File: src/rtl/tt_um_uart_tx_echo.sv
// Tiny Tapeout UART transmitter tile (8N1, LSB first) with a one-entry holding buffer.
// Define UART_TX_PARITY_EN to insert an even-parity bit between the data and stop bits.
module tt_um_uart_tx_echo #(
    parameter int unsigned CLKS_PER_BIT = 16
) (
    input  logic       clk,
    input  logic       rst_n,
    input  logic       ena,
    input  logic [7:0] ui_in,
    output logic [7:0] uo_out,
    input  logic [7:0] uio_in,
    output logic [7:0] uio_out,
    output logic [7:0] uio_oe
);

    localparam int unsigned CNT_W = $clog2(CLKS_PER_BIT);
    localparam logic [CNT_W-1:0] CNT_LAST = CNT_W'(CLKS_PER_BIT - 1);
    localparam logic [CNT_W-1:0] CNT_DONE = CNT_W'(CLKS_PER_BIT - 2);

    typedef enum logic [2:0] {
        ST_IDLE   = 3'd0,
        ST_START  = 3'd1,
        ST_DATA   = 3'd2,
`ifdef UART_TX_PARITY_EN
        ST_PARITY = 3'd3,
`endif
        ST_STOP   = 3'd4
    } state_t;

    state_t           state_q;
    logic [CNT_W-1:0] cnt_q;
    logic [2:0]       bit_q;
    logic [7:0]       shift_q;
    logic [7:0]       buf_q;
    logic             buf_full_q;
    logic             ovf_q;
    logic             done_q;
    logic             tx_q;
    logic             busy_q;
`ifdef UART_TX_PARITY_EN
    logic             par_q;
`endif

    logic send_s1_q, send_s2_q, send_s3_q;
    logic clr_s1_q, clr_s2_q;

    logic send_pulse_c;
    logic bit_end_c;
    logic stop_end_c;
    logic ovf_set_c;
    logic unused_ok;

    // Two-flop synchronisers plus an extra stage on the send request for edge detection.
    always_ff @(posedge clk or negedge rst_n) begin
        if (!rst_n) begin
            send_s1_q <= 1'b0;
            send_s2_q <= 1'b0;
            send_s3_q <= 1'b0;
            clr_s1_q  <= 1'b0;
            clr_s2_q  <= 1'b0;
        end else begin
            send_s1_q <= ui_in[0];
            send_s2_q <= send_s1_q;
            send_s3_q <= send_s2_q;
            clr_s1_q  <= ui_in[1];
            clr_s2_q  <= clr_s1_q;
        end
    end

    assign send_pulse_c = send_s2_q & ~send_s3_q & ena;
    assign bit_end_c    = (cnt_q == CNT_LAST);
    assign stop_end_c   = (state_q == ST_STOP) && bit_end_c;
    // A request at the final stop cycle is absorbed by the buffer hand-over, so it never overflows.
    assign ovf_set_c    = send_pulse_c && (state_q != ST_IDLE) && buf_full_q && !stop_end_c;

    always_ff @(posedge clk or negedge rst_n) begin
        if (!rst_n) begin
            state_q    <= ST_IDLE;
            cnt_q      <= '0;
            bit_q      <= '0;
            shift_q    <= '0;
            buf_q      <= '0;
            buf_full_q <= 1'b0;
            ovf_q      <= 1'b0;
            done_q     <= 1'b0;
            tx_q       <= 1'b1;
            busy_q     <= 1'b0;
`ifdef UART_TX_PARITY_EN
            par_q      <= 1'b0;
`endif
        end else begin
            cnt_q  <= ((state_q == ST_IDLE) || bit_end_c) ? '0 : cnt_q + CNT_W'(1);
            done_q <= (state_q == ST_STOP) && (cnt_q == CNT_DONE);
            ovf_q  <= ovf_set_c | (ovf_q & ~clr_s2_q);

            if (send_pulse_c && (state_q != ST_IDLE) && !stop_end_c && !buf_full_q) begin
                buf_q      <= uio_in;
                buf_full_q <= 1'b1;
            end

            // tx/busy are loaded with the value belonging to the state being entered.
            case (state_q)
                ST_IDLE: begin
                    if (send_pulse_c) begin
                        shift_q <= uio_in;
`ifdef UART_TX_PARITY_EN
                        par_q   <= ^uio_in;
`endif
                        state_q <= ST_START;
                        tx_q    <= 1'b0;
                        busy_q  <= 1'b1;
                    end
                end
                ST_START: begin
                    if (bit_end_c) begin
                        state_q <= ST_DATA;
                        bit_q   <= '0;
                        tx_q    <= shift_q[0];
                    end
                end
                ST_DATA: begin
                    if (bit_end_c) begin
                        shift_q <= shift_q >> 1;
                        bit_q   <= bit_q + 3'd1;
                        if (bit_q == 3'd7) begin
`ifdef UART_TX_PARITY_EN
                            state_q <= ST_PARITY;
                            tx_q    <= par_q;
`else
                            state_q <= ST_STOP;
                            tx_q    <= 1'b1;
`endif
                        end else begin
                            tx_q <= shift_q[1];
                        end
                    end
                end
`ifdef UART_TX_PARITY_EN
                ST_PARITY: begin
                    if (bit_end_c) begin
                        state_q <= ST_STOP;
                        tx_q    <= 1'b1;
                    end
                end
`endif
                ST_STOP: begin
                    if (bit_end_c) begin
                        if (buf_full_q) begin
                            shift_q <= buf_q;
`ifdef UART_TX_PARITY_EN
                            par_q   <= ^buf_q;
`endif
                            state_q <= ST_START;
                            tx_q    <= 1'b0;
                            if (send_pulse_c) begin
                                buf_q <= uio_in;
                            end else begin
                                buf_full_q <= 1'b0;
                            end
                        end else if (send_pulse_c) begin
                            shift_q <= uio_in;
`ifdef UART_TX_PARITY_EN
                            par_q   <= ^uio_in;
`endif
                            state_q <= ST_START;
                            tx_q    <= 1'b0;
                        end else begin
                            state_q <= ST_IDLE;
                            tx_q    <= 1'b1;
                            busy_q  <= 1'b0;
                        end
                    end
                end
                default: begin
                    state_q <= ST_IDLE;
                    tx_q    <= 1'b1;
                    busy_q  <= 1'b0;
                end
            endcase
        end
    end

    assign uo_out    = {3'b000, done_q, ovf_q, buf_full_q, busy_q, tx_q};
    assign uio_out   = 8'h00;
    assign uio_oe    = 8'h00;
    assign unused_ok = &{1'b0, ui_in[7:2]};

endmodule

File: config.mk
export PLATFORM = asap7
export DESIGN_NAME = tt_um_uart_tx_echo
export DESIGN_NICKNAME = d
export VERILOG_FILES = /design/src/rtl/tt_um_uart_tx_echo.sv
export SDC_FILE = /design/constraint.sdc
export NUM_CORES = 1
export LEC_CHECK = 0
export ABC_AREA = 1
export BUFFER_PORTS_ARGS = -buffer_cell BUFx2_ASAP7_75t_R
export CORE_UTILIZATION = 45
export CORNER = TC
export CTS_BUF_LIST = BUFx8_ASAP7_75t_R
export CTS_CLUSTER_SIZE = 12
export DETAILED_ROUTE_END_ITERATION = 12
export PLACE_DENSITY = 0.68
export SYNTH_ARGS = -nofsm -noshare
export SYNTH_HDL_FRONTEND = slang
export SYNTH_SLANG_ARGS = --single-unit
File: constraint.sdc
# times in ps, capacitances in fF
create_clock -name clk -period 445 [get_ports clk]
set_input_delay 66.75 -clock clk [delete_from_list [all_inputs] [get_ports clk]]
set_output_delay 66.75 -clock clk [all_outputs]
set_load 0.5 [all_outputs]
==> summary.md, run 1 <==
| Metric | Value |
|---|---|
| Status | finished, final reports clean |
| H-tree depth | 2 |
| Share of layout cells above drive strength 1 | 16.00% |
| Dominant synthesized flop cell | DFFASRHQNx1 |
| Clk slew on worst S/H paths | 18 ps |
| Max_cap viols | 0 |
| Asr flop ratio synth | 100.0% |
| Worst r2r src | state_q[1]$_DFFE_PN0P_ |
| Final net count | 318 |
| Vias in the first global route | 1925 |
| Worst hold stages | 1 |
| Register area share after synthesis | 41.56% |
| Power share of the sequential group | 44.5% |
| Post-Synthesis Cells | 251 |
| Die extent in x | 10.54 um |
| R2r worst-path depth | 7 |
| CTS Sinks | 36 |
| Port Buffers | 17 |
| Die area | 111.1 um2 |
| Period Utilization, post-route | 77.90% |
| Number of DRC markers in iteration 0 | 48 |
| First-pass GRT wire length | 851 um |
| RR Endpoint | bit_q[0]$_DFFE_PN0P_ |
| Setup Buffers After CTS | 0 |
| Clk pwr share | 42.0% |
| Worst Setup End Kind | flip-flop |
| Final hold violations | 0 |
| #FFs+latches synth | 36 |
| Fmax | 2885 MHz |
| Ant. Diodes | 0 |
| Hold buffers post-CTS | 0 |
| Synth top area share | 41.56% |
| Post-Syn Area | 32.83 um2 |
| CTS tree | done |
| Minimum clock period | 346.7 ps |
| Number of gates resized after CTS | 0 |
| Detailed Route WL | 499 um |
| Die Span Y | 10.54 um |
| # IOs | 43 |
| Sw frac | 31.60% |
| Top area cells in the synthesized netlist | DFFASRHQNx1 42%, OAI21x1 10%, NAND2x1 10% |
| CTS Buffer Depth | 2 |
| Design Power | 181.9 uW |
| Routed via count | 1994 |
| Reg-to-reg slack, setup | 98 ps |
| Max-slew headroom | 49.95% |
| Logic pwr share | 13.5% |
| Final Instance Count excl. Fillers | 362 |
| CP Max Fanout | 9 |
| Total negative setup slack | 0 ps |
| P_int | 124.4 uW |
| Worst-Margin Slew | 160.2 ps |
| Crit path launch type | flip-flop |
| Area grow syn2layout | 12.21% |
| Unrepaired setup endpoints after global routing | false |
| Critical path origin | state_q[1]$_DFFE_PN0P_ |
| Row cnt | 31 |
| Starting density of the core | 46.27% |
| Leak Pwr | 0.02571 uW |
| Critical Path AT | 377 ps |
| Area of the core | 70.96 um2 |
| # DRC | 0 |
| Synth warn | 1 |
| Hold WC Path Type | primary input to flip-flop |
| Dpl cells | 354 |
| Residual overflow from global routing | 0 |
| Final setup viols | 0 |
| Setup CP Type | flip-flop to flip-flop |
| TritonCTS Buffers | 5 |
| GP Congestion | 0.5329 |
| Total track usage | 5.981% |
| Drt wl/cell | 1.378 um |
| Synth unique cells | 27 |
| Post-Syn Area per Cell | 0.1308 um2 |
| WP data required | 475 ps |
| Worst Skew | 3.210 ps |
| Latest clock arrival within the worst-skew pair | 49 ps |
| Hpwl dp | 366.5 um |
| Antenna Nets Post-Route | 0 |
| Worst vdd ir | 0.001399 V |
| CP endpoint | bit_q[0]$_DFFE_PN0P_ |
| P per Cell Area | 4938 nW/um2 |
| Vias/cell | 5.508 |
| Net Sw Power | 57.49 uW |
| 1st-pass router iterations | 3 |
| Dominant cell type by area after synthesis | DFFASRHQNx1 |
| Slew Limit Fails | 0 |
| Clk root buf | BUFx8 |
| Largest net degree at the start of global routing | 37 |
-- cell type report --
class	count	area, um2
fillers	418	34.12
repair buffers	18	1.327
clock inverters	3	0.2187
multi-input cells	139	14.59
inverters	44	1.968
well taps	62	1.808
flip-flops and latches	36	13.65
tie cells	55	2.406
clock buffers	5	0.8748
-- synth_stat cells, types with 3 or more instances --
cell type,number
DFFASRHQNx1,36
AND2x2,7
NAND2x1,38
AOI22x1,3
INVx1,41
NOR2x1,24
OAI22x1,7
OA21x2,5
BUFx2,24
AND3x1,3
AOI21x1,7
NAND3x1,5
NAND2x2,3
OAI21x1,29
INVx2,3
-- kinds of logic after synthesis --
logic type      Yosys count  share of synthesized area (%)
simple gates             85                          24.78
buf+inv                  74                          13.72
compound gates           54                          19.67
flops                    36                          41.56
other cells               2                         0.2664
-- cells in the final DEF (no fill, tap or decap), types with 7 or more instances in the layout --
| cell | netlist | final |
|---|---|---|
| AND2x2 | 7 | 7 |
| AOI21x1 | 7 | 7 |
| BUFx2 | 24 | 17 |
| DFFASRHQNx1 | 36 | 36 |
| INVx1 | 41 | 41 |
| NAND2x1 | 38 | 38 |
| NOR2x1 | 24 | 24 |
| OAI21x1 | 29 | 29 |
| OAI22x1 | 7 | 7 |
| TIEHIx1 | 1 | 36 |
| TIELOx1 | 1 | 19 |
-- worst min path at each step --
stage | slack, ps | end | start
floorplan | 40 | tx_q$_DFFE_PN1P_ | rst_n
global placement | 47 | clr_s2_q$_DFF_PN0_ | clr_s1_q$_DFF_PN0_
detailed placement | 48 | send_s2_q$_DFF_PN0_ | send_s1_q$_DFF_PN0_
CTS | 19 | send_s1_q$_DFF_PN0_ | ui_in[0]
global route | 17 | send_s1_q$_DFF_PN0_ | ui_in[0]
finish | 18 | send_s1_q$_DFF_PN0_ | ui_in[0]
-- sequential cells by signal (all words and copies together), names as in the netlist, 3 cells and up --
signal and cells:
bit_q 3, buf_q 8, shift_q 8, cnt_q 4
state_q 3
-- worst max-delay path, stage by stage, from the launching register on --
cell         delay, ps
DFFASRHQNx1         80
INVx1               27
NAND3x1             61
INVx1               41
NOR2x1              34
NOR2x1              33
NAND2x1             26
AND2x2              25
-- power by group through the flow --
stage                     clock network (uW)  registers [uW]  logic, uW
final                                   76.4            81.0       24.5
after floorplan                            0            82.1       22.0
after detailed placement                   0            82.7       24.6
after CTS                               78.0            81.2       24.7
after global routing                    81.4            81.5       26.6
after global placement                     0            82.6       24.4
-- stage by stage --
| step | setup WS [ps] | hold WS, ps | util [%] | area [um2] |
|---|---|---|---|---|
| global placement | 101.9 | 46.83 | 50.38 | 35.75 |
| floorplan | 156.1 | 40.08 | - | 35.15 |
| CTS | 97.91 | 18.78 | 51.92 | 36.84 |
| finish | 98.33 | 17.95 | 51.92 | 36.84 |
| global route | 82.73 | 16.67 | 51.92 | 36.84 |
| detailed placement | 102.0 | 48.32 | 50.38 | 35.75 |
-- routing by layer --
layer  vias to the layer above  GRT usage (%)  routed length [um]
M1                         794              -                   -
M2                        1097          12.47                 188
M3                          73          12.00                 247
M4                          30          2.373                  38
M5                           0          2.432                  25
M6                           0              0                   0
M7                           -              0                   0
No activity file was read; power rests on OpenSTA's default activity.
==> run 2: changes to the inputs <==
==> constraint.sdc (replaced) <==
# times in ps, capacitances in fF
create_clock -name clk -period 350 [get_ports clk]
set_input_delay 52.5 -clock clk [delete_from_list [all_inputs] [get_ports clk]]
set_output_delay 52.5 -clock clk [all_outputs]
set_load 0.5 [all_outputs]
==> run 2 against run 1 <==
Non-clock buffer count grew 5. Via count grew 2.5%. Setup slack lost 48 ps. Clock skew shrank 1.2 ps. Total power grew 30%. First-iteration DRC count shrank 63%. Utilization grew 0.68 points. Critical endpoint is now buf_q[2]$_DFF_PN0_. Largest cell class unchanged.
==> summary.md, run 2 (synthesized netlist as in run 1, its figures left out) <==
| Metric | Value |
|---|---|
| CTS Buffer Depth | 2 (unchanged) |
| Largest net degree at the start of global routing | 37 (unchanged) |
| Port Buffers | 17 (unchanged) |
| Fmax | 3334 MHz (+16%) |
| Crit path launch type | flip-flop |
| Vias in the first global route | 1952 (+1.4%) |
| Commonest non-fill, non-tap cell in the layout | INVx1 |
| Residual overflow from global routing | 0 (unchanged) |
| Worst vdd ir | 0.001845 V (+32%) |
| Area grow syn2layout | 13.68% |
| Design Power | 236.0 uW (+30%) |
| Logic pwr share | 13.5% (about the same) |
| Hold buffers post-CTS | 0 (unchanged) |
| Final net count | 323 (+1.6%) |
| P per Cell Area | 6322 nW/um2 (+28%) |
| Hold WC Path Type | primary input to flip-flop |
| Final Instance Count excl. Fillers | 367 (+1.4%) |
| Period Utilization, post-route | 85.70% (+7.8 points) |
| CTS Sinks | 36 (unchanged) |
| Latest clock arrival within the worst-skew pair | 47 ps (about the same) |
| Unrepaired setup endpoints after global routing | false |
| Clk pwr share | 42.8% (+0.8 points) |
| Number of DRC markers in iteration 0 | 18 (-63%) |
| Clk slew on worst S/H paths | 15 ps (-3 ps) |
| Total track usage | 6.217% (+0.24 points) |
| Setup CP Type | flip-flop to flip-flop |
| Die extent in x | 10.54 um (unchanged) |
| Hpwl dp | 387 um (+5.6%) |
| Pre-CTS WS | 49.34 ps (-52.67 ps) |
| Critical Path AT | 341 ps (-35 ps) |
| Ant. Diodes | 0 (unchanged) |
| Vias/cell | 5.569 (+1.1%) |
| Total negative setup slack | 0 ps (unchanged) |
| Die Span Y | 10.54 um (unchanged) |
| First-pass GRT wire length | 889 um (+4.5%) |
| Most frequent cells in the layout | 43 x INVx1, 38 x NAND2x1, 36 x DFFASRHQNx1, 36 x TIEHIx1, 29 x OAI21x1 |
| Final hold violations | 0 (unchanged) |
| Setup Buffers After CTS | 0 (unchanged) |
| Max_cap viols | 0 (unchanged) |
| Share of layout cells above drive strength 1 | 16.72% (+0.72 points) |
| H-tree depth | 2 (unchanged) |
| Clk root buf | BUFx8 |
| Minimum clock period | 299.9 ps (-46.73 ps) |
| Sw frac | 29.62% (-2.0 points) |
| 1st-pass router iterations | 4 (+1) |
| CTS tree | done |
| Net Sw Power | 69.90 uW (+22%) |
| Max-slew headroom | 48.36% (-1.6 points) |
| Fill count | 401 (-4.1%) |
| Area of the core | 70.96 um2 (unchanged) |
| Routed via count | 2044 (+2.5%) |
| Status | finished, final reports clean |
| Row cnt | 31 (unchanged) |
| Critical path origin | state_q[0]$_DFFE_PN0P_ |
| Hold path start | ui_in[0] |
| Antenna Nets Post-Route | 0 (unchanged) |
| P_int | 166.1 uW (+33%) |
| WP data required | 392 ps (-83 ps) |
| Starting density of the core | 46.27% (unchanged) |
| # IOs | 43 (unchanged) |
| Worst r2r src | state_q[0]$_DFFE_PN0P_ |
| CP Max Fanout | 10 (+1) |
| Worst-Margin Slew | 165.3 ps (+5.102 ps) |
| Worst Slack Setup Final | 50.06 ps (-48.27 ps) |
| Drt wl/cell | 1.411 um (+2.4%) |
| Power share of the sequential group | 43.7% (-0.8 points) |
| Leak Pwr | 0.02668 uW (+3.8%) |
| Worst Skew | 2.023 ps (-1.187 ps) |
| GP Congestion | 0.5390 (+1.1%) |
| Dpl cells | 359 (+1.4%) |
| Detailed Route WL | 518 um (+3.8%) |
| Final setup viols | 0 (unchanged) |
| Die area | 111.1 um2 (unchanged) |
| Slew Limit Fails | 0 (unchanged) |
| TritonCTS Buffers | 5 (unchanged) |
| Worst Setup End Kind | flip-flop |
| Number of gates resized after CTS | 0 (unchanged) |
| # DRC | 0 (unchanged) |
| Top flop regs | buf_q x8, shift_q x8, cnt_q x4 |
## run 2: cell types whose count changed in the layout (fill, tap and decap cells not counted)
| cell | before | now |
|---|---|---|
| BUFx3 | 1 | 6 |
| INVx1 | 41 | 43 |
| INVx5 | 1 | 0 |
| BUFx8 | 5 | 6 |
| INVx2 | 5 | 3 |
## run 2: metrics by stage
stage | hold WS (ps) | util, % | area (um2)
after floorplan | 25.83 | - | 35.15
after global placement | 46.95 | 51.00 | 36.19
after detailed placement | 47.58 | 51.00 | 36.19
after CTS | 6.029 | 52.60 | 37.32
after global routing | 4.779 | 52.60 | 37.32
final | 6.457 | 52.60 | 37.32
## run 2: power groups by stage
stage	clock network (uW)	registers [uW]	logic [uW]
6_report	101	103	31.9
5_1_grt	105	104	34.9
4_1_cts	102	103	32.1
3_5_place_dp	0	105	32.0
3_3_place_gp	0	105	31.6
2_1_floorplan	0	104	28.0
## run 2: path summary, 6_finish.rpt
kind | endpoint | cells after the start | slack [ps]
worst max-delay path | buf_q[2]$_DFF_PN0_ | 6 | 50
max in group asynchronous | tx_q$_DFFE_PN1P_ | 1 | 243
min in group asynchronous | buf_q[3]$_DFF_PN0_ | 1 | 30
worst min-delay path | send_s1_q$_DFF_PN0_ | 1 | 6
worst min register to register | clr_s2_q$_DFF_PN0_ | 1 | 47
worst max register to register | buf_q[2]$_DFF_PN0_ | 6 | 50
## run 2: worst max-delay path, cell delays in order (launching register included)
cell and delay [ps]:
DFFASRHQNx1 87, NAND2x2 29, NOR2x2 28, NAND2x1 31, AND2x2 48, OR2x2 51
OAI21x1 15
## run 2: area by class of cell
class | count | area (um2) | area share, %
clock buffer | 6 | 1.050 | 2.812
clock inverter | 2 | 0.08748 | 0.2344
inverter | 44 | 1.968 | 5.273
multi-input combinational | 139 | 14.59 | 39.10
sequential | 36 | 13.65 | 36.56
tap | 62 | 1.808 | 4.844
tie | 55 | 2.406 | 6.445
timing repair buffer | 23 | 1.764 | 4.727
## run 2: metal layers
metal	up-vias	global-route usage, %	wire length [um]
M4	28	2.337	35
M5	0	2.166	20
M2	1125	12.67	193
M3	87	13.06	268
M7	-	0	0
M1	804	-	-
M6	0	0	0
==> run 3: changes to the inputs <==
--- a/config.mk
+++ b/config.mk
@@ -7,12 +7,13 @@
 export LEC_CHECK = 0
 export ABC_AREA = 1
 export BUFFER_PORTS_ARGS = -buffer_cell BUFx2_ASAP7_75t_R
-export CORE_UTILIZATION = 45
+export CORE_UTILIZATION = 55
 export CORNER = TC
 export CTS_BUF_LIST = BUFx8_ASAP7_75t_R
 export CTS_CLUSTER_SIZE = 12
 export DETAILED_ROUTE_END_ITERATION = 12
-export PLACE_DENSITY = 0.68
+export PLACE_DENSITY = 0.79
+export SLEW_MARGIN = 10
 export SYNTH_ARGS = -nofsm -noshare
 export SYNTH_HDL_FRONTEND = slang
 export SYNTH_SLANG_ARGS = --single-unit
==> run 3 against run 2 <==
Worst hold slack worse by 1.7 ps. Largest power group unchanged. Maximum frequency is 0.42% lower. Largest cell class unchanged. Clock power hardly changed.
==> summary.md, run 3 (synthesized netlist as in run 1, its figures left out) <==
| Metric | Value |
|---|---|
| Status | finished, final reports clean |
| Setup Buffers After CTS | 0 (unchanged) |
| Fill count | 350 (-13%) |
| WP data required | 391 ps (about the same) |
| CTS Buffer Depth | 2 (unchanged) |
| CP cell instances | NAND2x2 -> NOR2x2 -> NAND2x1 -> AND2x2 -> OR2x2 -> OAI21x1 |
| Worst-Margin Slew | 84.00 ps (-81.26 ps) |
| Ant. Diodes | 0 (unchanged) |
| Crit-path leading delay family | simple AND/OR/NAND/NOR gates |
| Area of the core | 57.97 um2 (-18%) |
| Hold WC Path Type | primary input to async pin |
| Critical Path AT | 342 ps (about the same) |
| Worst Skew | 2.399 ps (+0.3756 ps) |
| CP Max Fanout | 10 (unchanged) |
| Max-slew headroom | 73.75% (+25 points) |
| GP Congestion | 0.5509 (+2.2%) |
| Top flop regs | buf_q x8, shift_q x8, cnt_q x4 |
| Pre-CTS WS | 52.17 ps (+2.833 ps) |
| 1st-pass router iterations | 3 (-1) |
| Minimum clock period | 301.2 ps (+1.257 ps) |
| Latest clock arrival within the worst-skew pair | 47 ps (about the same) |
| Die area | 94.60 um2 (-15%) |
| CTS tree | done |
| Period Utilization, post-route | 86.06% (+0.36 points) |
| Hold buffers post-CTS | 0 (unchanged) |
| Port Buffers | 17 (unchanged) |
| Hpwl dp | 386.6 um (-0.10%) |
| WP buf/inv | 0 (unchanged) |
| Drt wl/cell | 1.392 um (-1.4%) |
| Crit path launch type | flip-flop |
| Largest net degree at the start of global routing | 27 (-27%) |
| Most frequent cells in the layout | 43 x INVx1, 38 x NAND2x1, 36 x DFFASRHQNx1, 36 x TIEHIx1, 29 x OAI21x1 |
| Slowest-stage cell, CP | DFFASRHQNx1 |
| Number of gates resized after CTS | 0 (unchanged) |
| Residual overflow from global routing | 0 (unchanged) |
| Slew Limit Fails | 0 (unchanged) |
| Worst Slack Setup Final | 48.80 ps (-1.257 ps) |
| Total track usage | 7.006% (+0.79 points) |
| Clk root buf | BUFx8 |
| Final hold violations | 0 (unchanged) |
| TritonCTS Buffers | 5 (unchanged) |
| Die Span Y | 9.726 um (-7.7%) |
| H-tree depth | 2 (unchanged) |
| Final setup viols | 0 (unchanged) |
| Final net count | 324 (+0.31%) |
| Unrepaired setup endpoints after global routing | false |
| Routed via count | 2022 (-1.1%) |
| Worst vdd ir | 0.002148 V (+16%) |
| Clk slew on worst S/H paths | 15 ps (about the same) |
| Antenna Nets Post-Route | 0 (unchanged) |
| Vias/cell | 5.586 (+0.29%) |
| Leak Pwr | 0.02678 uW (+0.38%) |
| WHS | 4.765 ps (-1.692 ps) |
| Starting density of the core | 56.64% (+10 points) |
| Detailed Route WL | 504 um (-2.7%) |
| Commonest non-fill, non-tap cell in the layout | INVx1 |
| # DRC | 0 (unchanged) |
| Total negative setup slack | 0 ps (unchanged) |
| # IOs | 43 (unchanged) |
| Setup CP Type | flip-flop to flip-flop |
| Row cnt | 28 (-9.7%) |
| Vias in the first global route | 1960 (+0.41%) |
| Share of layout cells above drive strength 1 | 16.99% (+0.27 points) |
| P per Cell Area | 6302 nW/um2 (-0.32%) |
| Max_cap viols | 0 (unchanged) |
| CTS Sinks | 36 (unchanged) |
| Area grow syn2layout | 13.41% |
| Design Power | 234.7 uW (-0.56%) |
| Number of DRC markers in iteration 0 | 14 (-4) |
| Fmax | 3320 MHz (-0.42%) |
| First-pass GRT wire length | 866 um (-2.6%) |
| Worst Setup End Kind | flip-flop |
| Die extent in x | 9.726 um (-7.7%) |
| CP peak stage delay | 87 ps (about the same) |
-- run 3: cell type report --
cell class | count | area (um2) | area share, %
clock buffers | 6 | 1.050 | 2.819
clock inverters | 2 | 0.08748 | 0.2349
tie cells | 55 | 2.406 | 6.460
inverters | 44 | 1.968 | 5.286
well taps | 56 | 1.633 | 4.385
repair buffers | 24 | 1.852 | 4.973
flip-flops and latches | 36 | 13.65 | 36.65
multi-input cells | 139 | 14.59 | 39.19
-- run 3: worst paths after layout --
check | startpoint | slack (ps) | cells past startpoint | endpoint
setup / recovery | state_q[0]$_DFFE_PN0P_ | 49 | 6 | buf_q[3]$_DFF_PN0_
hold / removal | rst_n | 5 | 1 | cnt_q[1]$_DFF_PN0_
setup reg to reg | state_q[0]$_DFFE_PN0P_ | 49 | 6 | buf_q[3]$_DFF_PN0_
hold reg to reg | clr_s1_q$_DFF_PN0_ | 46 | 1 | clr_s2_q$_DFF_PN0_
max in group asynchronous | rst_n | 267 | 2 | buf_full_q$_DFF_PN0_
min in group clk | ui_in[0] | 6 | 1 | send_s1_q$_DFF_PN0_
-- run 3: routing by layer --
| metal | up-vias | routed length [um] | global-route usage (%) | part of all wire [%] |
|---|---|---|---|---|
| M2 | 1088 | 167 | 13.34 | 33 |
| M1 | 806 | - | - | - |
| M3 | 97 | 281 | 15.73 | 56 |
| M7 | - | 0 | 0 | 0 |
| M6 | 0 | 0 | 0 | 0 |
| M4 | 31 | 35 | 2.235 | 6.9 |
| M5 | 0 | 19 | 2.507 | 3.8 |
-- run 3: worst reg2reg max path: cells and delay by family (launching register included) --
kind | cells | stage delay, ps
flops | 1 | 87
simple gates | 5 | 193
compound gates | 1 | 16
-- run 3: power by group --
| part | switching, uW | leakage, uW | total (uW) | internal (uW) |
|---|---|---|---|---|
| combinational | 21.6 | 0.0195 | 32.3 | 10.6 |
| clock | 40.3 | 0.00148 | 99.4 | 59.1 |
| sequential | 6.50 | 0.00581 | 103 | 96.5 |
| total | 68.4 | 0.0268 | 235 | 166 |
-- run 3: metrics by stage --
stage / instance area [um2] / cells / util, %
6_report: 37.24 / 362 / 64.24
5_1_grt: 37.24 / 362 / 64.24
4_1_cts: 37.24 / 362 / 64.24
3_5_place_dp: 36.10 / 354 / 62.27
3_3_place_gp: 36.10 / 354 / 62.27
2_1_floorplan: 35.15 / 304 / -
